### config.mk
export PLATFORM = asap7
export DESIGN_NAME = spdif_rate_ctrl
export DESIGN_NICKNAME = d
export VERILOG_FILES = /design/src/rtl/spdif_rate_ctrl.sv
export SDC_FILE = /design/constraint.sdc
export NUM_CORES = 1
export LEC_CHECK = 0
export CAP_MARGIN = 15
export CORE_AREA = 2 2 11.8 12
export CORNER = BC
export DETAILED_ROUTE_END_ITERATION = 7
export DIE_AREA = 0 0 13.8 14
export DONT_BUFFER_PORTS = 1
export GPL_ROUTABILITY_DRIVEN = 0
export PLACE_DENSITY = 0.76
export SYNTH_ARGS = -nofsm -noshare
export SYNTH_HDL_FRONTEND = slang
export SYNTH_SLANG_ARGS = --single-unit
### constraint.sdc
# times in ps, capacitances in fF
create_clock -name clk -period 500 [get_ports clk]
set_input_delay 50 -clock clk [delete_from_list [all_inputs] [get_ports clk]]
set_output_delay 50 -clock clk [all_outputs]
set_load 1 [all_outputs]
### src/rtl/spdif_rate_ctrl.sv
// S/PDIF sample-rate controller: classifies the longest biphase pulse per edge window,
// confirms it over consecutive windows and drives clock-recovery period/sample point.
module spdif_rate_ctrl #(
    parameter int WINDOW_EDGES   = 256,
    parameter int LOCK_WINDOWS   = 2,
    parameter int UNLOCK_WINDOWS = 3,
    parameter int TIMEOUT_CLKS   = 4096,
    parameter int MIN_VALID      = 16,
    parameter int MAX_VALID      = 96,
    parameter int TH_96_48       = 36,
    parameter int TH_48_44       = 51,
    parameter int TH_44_32       = 63,
    parameter int PERIOD_32      = 24,
    parameter int PERIOD_44      = 18,
    parameter int PERIOD_48      = 16,
    parameter int PERIOD_96      = 8
) (
    input  logic       clk,
    input  logic       reset,
    input  logic       tos_in_i,
    output logic       locked_o,
    output logic [1:0] rate_code_o,
    output logic [5:0] period_o,
    output logic [5:0] sample_at_o,
    output logic       cfg_update_o,
    output logic       no_signal_o
);
    localparam int EW = $clog2(WINDOW_EDGES + 1);
    localparam int TW = $clog2(TIMEOUT_CLKS + 1);
    localparam int MW = $clog2(LOCK_WINDOWS + 1);
    localparam int UW = $clog2(UNLOCK_WINDOWS + 1);

    localparam logic [EW-1:0] WIN_LAST = EW'(WINDOW_EDGES - 1);
    localparam logic [TW-1:0] TO_N     = TW'(TIMEOUT_CLKS);
    localparam logic [MW-1:0] LOCK_N   = MW'(LOCK_WINDOWS);
    localparam logic [UW-1:0] UNLOCK_N = UW'(UNLOCK_WINDOWS);
    localparam logic [7:0]    MIN_V    = 8'(MIN_VALID);
    localparam logic [7:0]    MAX_V    = 8'(MAX_VALID);
    localparam logic [7:0]    TH_A     = 8'(TH_96_48);
    localparam logic [7:0]    TH_B     = 8'(TH_48_44);
    localparam logic [7:0]    TH_C     = 8'(TH_44_32);

    typedef enum logic [1:0] {
        ST_SEARCH  = 2'd0,
        ST_MEASURE = 2'd1,
        ST_LOCKED  = 2'd2
    } state_t;

    function automatic logic [5:0] period_of(input logic [1:0] code);
        logic [5:0] p;
        p = 6'(PERIOD_48);
        case (code)
            2'd0: p = 6'(PERIOD_32);
            2'd1: p = 6'(PERIOD_44);
            2'd2: p = 6'(PERIOD_48);
            2'd3: p = 6'(PERIOD_96);
            default: p = 6'(PERIOD_48);
        endcase
        return p;
    endfunction

    state_t        state_q, state_d;
    logic          sync1_q, sync2_q, hist_q;
    logic [7:0]    width_q, width_d;
    logic [7:0]    max_q, max_d;
    logic [EW-1:0] edge_cnt_q, edge_cnt_d;
    logic [TW-1:0] idle_q, idle_d;
    logic [MW-1:0] match_q, match_d, match_n;
    logic [UW-1:0] miss_q, miss_d, miss_n;
    logic [1:0]    cand_q, cand_d;
    logic          locked_q, locked_d;
    logic [1:0]    rate_q, rate_d;
    logic [5:0]    period_q, period_d;
    logic [5:0]    sample_q, sample_d;
    logic          cfg_q, cfg_d;
    logic          nosig_q, nosig_d;

    logic          edge_w, timeout_w, win_end_w, code_ok_w;
    logic [7:0]    cur_max_w;
    logic [1:0]    code_w;

    assign edge_w    = sync2_q ^ hist_q;
    assign timeout_w = (idle_q == TO_N);
    assign cur_max_w = (width_q > max_q) ? width_q : max_q;
    assign win_end_w = edge_w && (state_q != ST_SEARCH) && (edge_cnt_q == WIN_LAST);

    always_comb begin
        code_ok_w = (cur_max_w >= MIN_V) && (cur_max_w <= MAX_V);
        code_w    = 2'd0;
        if (cur_max_w < TH_A)      code_w = 2'd3;
        else if (cur_max_w < TH_B) code_w = 2'd2;
        else if (cur_max_w < TH_C) code_w = 2'd1;
    end

    always_comb begin
        state_d    = state_q;
        max_d      = max_q;
        edge_cnt_d = edge_cnt_q;
        match_d    = match_q;
        match_n    = match_q;
        miss_d     = miss_q;
        miss_n     = miss_q;
        cand_d     = cand_q;
        locked_d   = locked_q;
        rate_d     = rate_q;
        period_d   = period_q;
        sample_d   = sample_q;
        cfg_d      = 1'b0;
        nosig_d    = nosig_q;

        width_d = edge_w ? 8'd1 : ((width_q == 8'hFF) ? width_q : width_q + 8'd1);
        idle_d  = edge_w ? '0 : (timeout_w ? idle_q : idle_q + 1'b1);
        if (edge_w) nosig_d = 1'b0;

        if (timeout_w) begin
            // An edge landing on the timeout cycle acts as the first edge of a new search.
            locked_d   = 1'b0;
            match_d    = '0;
            miss_d     = '0;
            edge_cnt_d = '0;
            max_d      = '0;
            if (edge_w) begin
                state_d = ST_MEASURE;
            end else begin
                state_d = ST_SEARCH;
                nosig_d = 1'b1;
            end
        end else begin
            case (state_q)
                ST_SEARCH: begin
                    if (edge_w) begin
                        state_d    = ST_MEASURE;
                        match_d    = '0;
                        edge_cnt_d = '0;
                        max_d      = '0;
                    end
                end
                ST_MEASURE, ST_LOCKED: begin
                    if (win_end_w) begin
                        edge_cnt_d = '0;
                        max_d      = '0;
                        if (state_q == ST_MEASURE) begin
                            if (!code_ok_w) begin
                                match_n = '0;
                            end else if (code_w == cand_q) begin
                                match_n = match_q + 1'b1;
                            end else begin
                                cand_d  = code_w;
                                match_n = 1;
                            end
                            match_d = match_n;
                            if (match_n == LOCK_N) begin
                                state_d  = ST_LOCKED;
                                locked_d = 1'b1;
                                cfg_d    = 1'b1;
                                rate_d   = code_w;
                                period_d = period_of(code_w);
                                sample_d = period_of(code_w) >> 1;
                                match_d  = '0;
                                miss_d   = '0;
                            end
                        end else begin
                            miss_n = (code_ok_w && code_w == rate_q) ? '0 : miss_q + 1'b1;
                            miss_d = miss_n;
                            if (miss_n == UNLOCK_N) begin
                                state_d  = ST_SEARCH;
                                locked_d = 1'b0;
                                miss_d   = '0;
                                match_d  = '0;
                            end
                        end
                    end else if (edge_w) begin
                        edge_cnt_d = edge_cnt_q + 1'b1;
                        max_d      = cur_max_w;
                    end
                end
                default: state_d = ST_SEARCH;
            endcase
        end
    end

    always_ff @(posedge clk or posedge reset) begin
        if (reset) begin
            state_q    <= ST_SEARCH;
            sync1_q    <= 1'b0;
            sync2_q    <= 1'b0;
            hist_q     <= 1'b0;
            width_q    <= '0;
            max_q      <= '0;
            edge_cnt_q <= '0;
            idle_q     <= '0;
            match_q    <= '0;
            miss_q     <= '0;
            cand_q     <= 2'd2;
            locked_q   <= 1'b0;
            rate_q     <= 2'd2;
            period_q   <= 6'(PERIOD_48);
            sample_q   <= 6'(PERIOD_48 / 2);
            cfg_q      <= 1'b0;
            nosig_q    <= 1'b1;
        end else begin
            state_q    <= state_d;
            sync1_q    <= tos_in_i;
            sync2_q    <= sync1_q;
            hist_q     <= sync2_q;
            width_q    <= width_d;
            max_q      <= max_d;
            edge_cnt_q <= edge_cnt_d;
            idle_q     <= idle_d;
            match_q    <= match_d;
            miss_q     <= miss_d;
            cand_q     <= cand_d;
            locked_q   <= locked_d;
            rate_q     <= rate_d;
            period_q   <= period_d;
            sample_q   <= sample_d;
            cfg_q      <= cfg_d;
            nosig_q    <= nosig_d;
        end
    end

    assign locked_o     = locked_q;
    assign rate_code_o  = rate_q;
    assign period_o     = period_q;
    assign sample_at_o  = sample_q;
    assign cfg_update_o = cfg_q;
    assign no_signal_o  = nosig_q;

endmodule

==> results of run 1 <==
how the worst max path moves through the flow:
| stage | startpoint | to | slack [ps] |
|---|---|---|---|
| 2_1_floorplan | width_q[2] | period_o[1] | 105 |
| 3_3_place_gp | width_q[1] | period_o[1] | 94 |
| 3_5_place_dp | width_q[1] | period_o[1] | 90 |
| 4_1_cts | width_q[1] | period_o[1] | 87 |
| 5_1_grt | width_q[1] | period_o[1] | 70 |
| 6_report | width_q[1] | period_o[1] | 84 |
cells by family after synthesis:
logic type	Yosys count
buffers and inverters	60
XOR/XNOR	14
AO/OA/AOI/OAI	98
flip-flops	57
other	2
AND/OR/NAND/NOR	162
cells in the mapped netlist (all sizes together):
library cell	instances	area [um2]
OAI21	5	0.5832
AO211	7	1.633
OR2	15	1.371
TIELO	1	0.04374
NAND2	35	3.062
AOI211	1	0.1750
OR5	3	0.3499
OA211	6	0.6998
TIEHI	1	0.04374
AO22	5	0.6707
DFFASRHQN	57	21.61
XNOR2	10	1.633
AND4	6	0.6415
AOI21	7	0.8165
AND5	3	0.3499
AOI22	1	0.1458
OA31	4	0.8748
AO21	21	1.837
AO221	6	0.9040
BUF	22	1.808
OA22	2	0.2916
OA21	18	1.837
AO32	2	0.2333
NOR2	11	0.9623
INV	38	1.662
OR3	29	2.610
OR4	8	0.8894
AO222	1	0.1750
AND3	35	3.062
AND2	14	1.225
AO31	1	0.2333
AOI221	5	1.021
OAI22	6	0.8748
XOR2	4	0.6415
NAND3	2	0.3208
NOR3	1	0.1604
power groups by stage:
stage / Clock [mW] / Combinational [mW] / Sequential, mW
floorplan: 0 / 0.522 / 0.156
global placement: 0 / 0.541 / 0.169
detailed placement: 0 / 0.542 / 0.170
CTS: 0.133 / 0.544 / 0.166
global route: 0.139 / 0.572 / 0.168
finish: 0.131 / 0.547 / 0.166
routing by layer:
metal  vias up  part of all wire [%]  routed length, um
M7           -                     0                  0
M6           0                     0                  0
M5           0                   1.8                 18
M4          23                   8.5                 83
M3         210                    49                477
M2        2113                    40                395
M1        1436                     -                  -
stage by stage:
step | total power [mW] | std cells | utilization [%]
floorplan | 0.6779 | 454 | -
global placement | 0.7102 | 507 | 62.10
detailed placement | 0.7118 | 507 | 62.10
CTS | 0.8426 | 523 | 63.84
global route | 0.8794 | 524 | 63.92
finish | 0.8447 | 524 | 63.92
final cells by class:
class | count | area (um2) | area share [%]
timing repair buffer | 5 | 0.4082 | 0.6760
clock buffer | 14 | 1.487 | 2.463
multi-input combinational | 274 | 30.28 | 50.14
sequential | 57 | 21.61 | 35.78
tap | 72 | 2.100 | 3.477
tie | 63 | 2.756 | 4.563
clock inverter | 1 | 0.08748 | 0.1449
inverter | 38 | 1.662 | 2.752
state kept, by name (all words and copies together), names as in the netlist:
register      cells
match_q           2
sync1_q           1
cand_q            2
width_q           8
period_o          3
miss_q            2
idle_q           13
max_q             8
rate_code_o       2
hist_q            1
sync2_q           1
cfg_update_o      1
edge_cnt_q        9
locked_o          1
no_signal_o       1
state_q           2
critical path, cell delays in order, from the launching register on:
cell,delay [ps]
DFFASRHQNx1,59
INVx1,22
OA211x2,26
AO22x2,20
AOI211x1,17
BUFx3,23
OR3x1,30
AO21x1,36
OR3x1,28
OA31x2,20
AO221x1,28
OR4x1,46
OR5x1,40
OAI21x1,7
==> results.md, run 1 <==
* Die Y at 14 um
* Status: completed
* CTS tree: done
* Starting Density at 58.69%
* Synth cell types at 47
* Antenna Diode Count at 0
* M4 global-route usage at 1.388%
* Placed Area at 58.67 um2
* Crit share post-route at 83.13%
* Place WS at 90.11 ps
* Overall routing resource usage at 6.207%
* Compound-Gate Fraction of Synth Area at 23.46%
* Register clock-pin slew on the reported worst setup and hold paths at 21 ps
* Crit path max fanout at 8
* First-pass GRT wire length at 1613 um
* Setup violations, final at 0
* Crit. End Element: register
* DRT Wirelength at 976 um
* Vias per cell at 7.218
* Reg2Reg Capture Point: period_o[1]
* Final cell area excluding filler cells at 60.39 um2
* Worst path arrival time at 448 ps
* Share of cells above drive strength 1 at 25.00%
* CTS Sinks at 57
* Pwr/cell area at 13,990 nW/um2
* Worst slew pin tran at 191.4 ps
* DPL Wire Length at 746 um
* Post-synthesis xor/xnor area fraction at 4.102%
* Internal reg-to-reg setup slack at 84 ps
* Min-Delay Path Class: input pin to register
* Starting DRC count in detailed routing at 100
* Post-synthesis simple-gate area fraction at 27.06%
* Register bit count reported by yosys at 57
* Cts hold-fix bufs at 1
* Global route overflow at 0
* Layout Skew at 4.224 ps
* Setup Fix Bufs, Post-CTS at 0
* Number of fill cells in the layout at 484
* Global routing usage on M3 at 12.20%
* Setup Crit Path Kind: register to register
* Area growth syn-to-layout at 8.914%
* R2R cell count at 13
* Mapped Cells at 393
* Min Hold Slack at 14.26 ps
* Wire per inst at 1.863 um
* PortBufs at 0
* Via count at 3,782
* Max-Cap Viols at 0
* Leak pwr at 29.08 nW
* Hold endpoint: sync1_q
* Hold path start: tos_in_i
* Placement Rows at 36
* Tmin final at 415.6 ps
* Detailed-router iteration count before antenna repair at 4
* Main combinational cell family by area after synthesis: simple AND/OR/NAND/NOR gates
* Clock buffer depth at 2
* Slew headroom at 40.18%
* Routed Antenna Nets at 0
* Commonest cells after routing, fill and taps aside: DFFASRHQNx1 (57), TIEHIx1 (57), INVx1 (38)
* Setup tns final at 0 ps
* Die width at 13.80 um
* Drt drc at 0
* Core area at 94.48 um2
* Int Pwr at 443.3 uW
* CTS Buf Count at 9
* Syn avg cell area at 0.1411 um2
* Critical path required time at 532 ps
* GRT busiest layer: M2
* Sw Share at 47.51%
* Die Area at 193.2 um2
* Slew Limit Fails at 0
* Seq pwr share at 19.7%
* CTS HTree Levels at 3
* Hold Path Depth at 2
* Final nets at 451
* Startpoint Class: register
* Clock Power Share at 15.6%
* Worst-Skew Late Latency at 45 ps
* YS warnings at 1
* Logic pwr share at 64.8%
* Root buf cell: BUFx2
* Sequential fraction of the synthesis area at 38.97%
* Worst vdd ir at 4677 uV
* M2 usage at 14.91%
* Vias in the first global route at 3,324
* Setup ws final at 84.37 ps
* Post-cts gate resize count at 0
* RR Startpoint: width_q[1]
* Psw at 401.3 uW
* Pin count of the biggest net entering global routing at 31
* Cell area after synthesis at 55.45 um2
* Num ports at 20
* Final Hold Violating Endpoints at 0
* Adder-Cell Fraction of Synth Area at 0%
* RSZ-0062 raised after global routing: no
* Max Clock Freq at 2406 MHz
Power figures use the tool's default switching activity.
==> run 2: changes to the inputs <==
==> config.mk (replaced) <==
export PLATFORM = asap7
export DESIGN_NAME = spdif_rate_ctrl
export DESIGN_NICKNAME = d
export VERILOG_FILES = /design/src/rtl/spdif_rate_ctrl.sv
export SDC_FILE = /design/constraint.sdc
export NUM_CORES = 1
export LEC_CHECK = 0
export ABC_AREA = 1
export CAP_MARGIN = 15
export CORE_AREA = 2 2 11.9 12.1
export CORNER = BC
export DETAILED_ROUTE_END_ITERATION = 7
export DIE_AREA = 0 0 13.9 14.1
export DONT_BUFFER_PORTS = 1
export GPL_ROUTABILITY_DRIVEN = 0
export PLACE_DENSITY = 0.77
export SYNTH_ARGS = -nofsm -noshare
export SYNTH_HDL_FRONTEND = slang
export SYNTH_SLANG_ARGS = --single-unit
==> constraint.sdc (replaced) <==
# times in ps, capacitances in fF
create_clock -name clk -period 401 [get_ports clk]
set_input_delay 40.1 -clock clk [delete_from_list [all_inputs] [get_ports clk]]
set_output_delay 40.1 -clock clk [all_outputs]
set_load 1 [all_outputs]
==> run 2 against run 1 <==
Sequential cell count unchanged. Sequential power rose by 12%. Sequential share of layout area shrank 1.6 points. Die area rose by 1.4%. Synthesized cell count increased by 15%. Register-to-register slack worse by 70 ps. Total power is 4.1% lower. Non-clock buffer count rose by 6. Clock skew grew 0.34 ps. Worst setup slack worse by 70 ps. Critical endpoint is now rate_code_o[1]. Highest routed layer unchanged.
==> results.md, run 2 <==
* PortBufs at 0
* Crit share post-route at 96.44%
* CP top delay family: simple AND/OR/NAND/NOR gates
* Via count at 3,721
* Die Y at 14.10 um
* Tot Pwr at 810.4 uW
* Hold endpoint: sync1_q
* CP max stage delay at 59 ps
* Final Hold Violating Endpoints at 0
* Final Util at 66.25%
* Leading registers by flop count: idle_q: 13 flops, edge_cnt_q: 9 flops
* Crit path cell chain: INVx1 > NAND2x1 > OAI21x1 > AOI21x1 > OAI21x1 > BUFx6f > NAND2x1 > OAI21x1 > NOR2x1 > OAI21x1 > NAND2x2 > XOR2x2 > OAI21x1 > OR4x1 > NOR2x1 > AO21x1
* Hold path start: tos_in_i
* Starting Density at 60.07%
* Top reg by flops: idle_q
* Drt drc at 0
* Leak pwr at 32.57 nW
* Area growth syn-to-layout at 10.29%
* Routed Antenna Nets at 0
* Synth area leaders: DFFASRHQNx1 (38%), NAND2x1 (7.8%), NOR2x1 (7.6%), INVx1 (6.6%), OAI21x1 (5.7%)
* Overall routing resource usage at 5.938%
* Share of cells above drive strength 1 at 18.01%
* R2R cell count at 16
* Internal reg-to-reg setup slack at 14 ps
* Commonest cells after routing, fill and taps aside: INVx1 (86), DFFASRHQNx1 (57), TIEHIx1 (57)
* RR Startpoint: width_q[5]
* Worst vdd ir at 4309 uV
* Placement Rows at 36
* Synth Flop Type: DFFASRHQNx1
* Antenna Diode Count at 0
* YS warnings at 1
* Mapped Cells at 451
* Status: completed
* Worst path arrival time at 421 ps
* DPL Wire Length at 727.1 um
* Register bit count reported by yosys at 57
* Post-synthesis xor/xnor area fraction at 5.081%
* Routed M2 length at 377 um
* Wire per inst at 1.551 um
* Slowest CP cell: DFFASRHQNx1
* CTS Buf Count at 9
* Logic pwr share at 55.7%
* Most used cell, CP: OAI21x1
* Setup violations, final at 0
* Compound-Gate Fraction of Synth Area at 17.00%
* Seq pwr share at 22.9%
* Commonest non-fill, non-tap cell in the layout: INVx1
* Critical path required time at 435 ps
* Tmin final at 386.7 ps
* DRT Wirelength at 921 um
* Psw at 400.1 uW
* Main combinational cell family by area after synthesis: simple AND/OR/NAND/NOR gates
* Reg2Reg Capture Point: rate_code_o[1]
* Min Hold Slack at 15.90 ps
* Final nets at 520
* Slew Limit Fails at 0
* Max Clock Freq at 2586 MHz
* Vias per cell at 6.264
* Setup tns final at 0 ps
* CTS HTree Levels at 3
* Crit path max fanout at 7
* Num ports at 20
* Post-cts gate resize count at 0
* Share of the synthesized area in the top cell type at 37.65%
* Setup Crit Path Kind: register to register
* Slew headroom at 49.20%
* Crit. End Element: register
* CTS Sinks at 57
* Starting DRC count in detailed routing at 82
* Cell area after synthesis at 57.39 um2
* Synth top cells by count: INVx1 (86), DFFASRHQNx1 (57), NAND2x1 (51)
* Post-synth ARST share at 100.0%
* Worst slew pin tran at 162.6 ps
* CTS tree: done
* RSZ-0062 raised after global routing: no
* Register clock-pin slew on the reported worst setup and hold paths at 22 ps
* Hold Path Depth at 3
* Post-synthesis simple-gate area fraction at 30.34%
* Sequential fraction of the synthesis area at 37.65%
* Min-Delay Path Class: input pin to register
* Vias in the first global route at 3,472
* M3 WL at 461 um
* Core area at 95.53 um2
* Synth cell types at 38
* Max FFs per register at 13
* Worst-Skew Late Latency at 46 ps
* Dominant cell type by area after synthesis: DFFASRHQNx1
* Layout Skew at 4.566 ps
* Dpl cells at 572
* Startpoint Class: register
* Syn avg cell area at 0.1272 um2
* Pwr/cell area at 12,800 nW/um2
* Die Area at 196.0 um2
* Adder-Cell Fraction of Synth Area at 0%
* Pin count of the biggest net entering global routing at 26
* First-pass GRT wire length at 1555 um
* Global route overflow at 0
* Die width at 13.90 um
* Clock Power Share at 21.4%
* Sw Share at 49.36%
* Int Pwr at 410.3 uW
* Root buf cell: BUFx2
* Non-Filler Instances at 594
* Most instantiated library cell after synthesis: INVx1
* M4 WL post-DR at 68 um
* Detailed-router iteration count before antenna repair at 4
* Worst Path Buf+Inv at 2
* Clock buffer depth at 2
* Max-Cap Viols at 0
==> run 2: power by group through the flow <==
stage,Sequential [mW],Combinational [mW],Clock (mW)
after detailed placement,0.190,0.440,0
after floorplan,0.189,0.406,0
final,0.186,0.452,0.173
after CTS,0.186,0.442,0.175
after global routing,0.187,0.472,0.182
after global placement,0.190,0.436,0
==> run 2: stage by stage <==
stage | worst slack (ps) | instance area [um2]
final | 14.28 | 63.29
after global routing | 0.7733 | 63.29
after CTS | 5.429 | 62.90
after detailed placement | 9.318 | 61.05
after global placement | 16.13 | 61.05
after floorplan | 41.39 | 60.06
==> run 2: worst max path at each step <==
stage          startpoint        endpoint  slack, ps  depth (start not counted)
2_1_floorplan  width_q[5]  rate_code_o[1]         41                         17
3_3_place_gp   width_q[5]     period_o[1]         16                         16
3_5_place_dp   width_q[5]  rate_code_o[1]          9                         16
4_1_cts        width_q[5]  rate_code_o[1]          5                         16
5_1_grt        width_q[5]  rate_code_o[0]        0.8                         16
6_report       width_q[5]  rate_code_o[1]         14                         16
==> run 2: repair_timing <==
action / 4_1_cts / 5_1_grt
hold buffers: 2 / 1
endpoints found under the hold margin: 1 / 1
setup endpoints to repair: 0 / 6
setup buffers: 0 / 3
==> run 2: metal layers <==
metal  vias up  track usage (%)  share of wire, %
M3         153            12.06                50
M2        2076            13.51                41
M4          17            1.963               7.4
M7           -                0                 0
M1        1475                -                 -
M6           0                0                 0
M5           0            1.310               1.5
==> run 2: cells by family (layout without fill, tap and decap cells) <==
family / Yosys count / after routing
AND/OR/NAND/NOR: 177 / 177
other: 2 / 63
buffers and inverters: 108 / 118
XOR/XNOR: 18 / 18
AO/OA/AOI/OAI: 89 / 89
flip-flops: 57 / 57
==> run 2: tightest hold or removal path: stages <==
cell and delay [ps]:
BUFx2 10, BUFx2 12, BUFx2 12
==> run 2: layout make-up <==
cell class | count | area [um2]
clock buffer | 13 | 1.473
clock inverter | 3 | 0.2333
fill | 534 | 32.24
inverter | 91 | 4.068
multi-input combinational | 284 | 30.08
sequential | 57 | 21.61
tap | 72 | 2.100
tie | 63 | 2.756
timing repair buffer | 11 | 0.9769
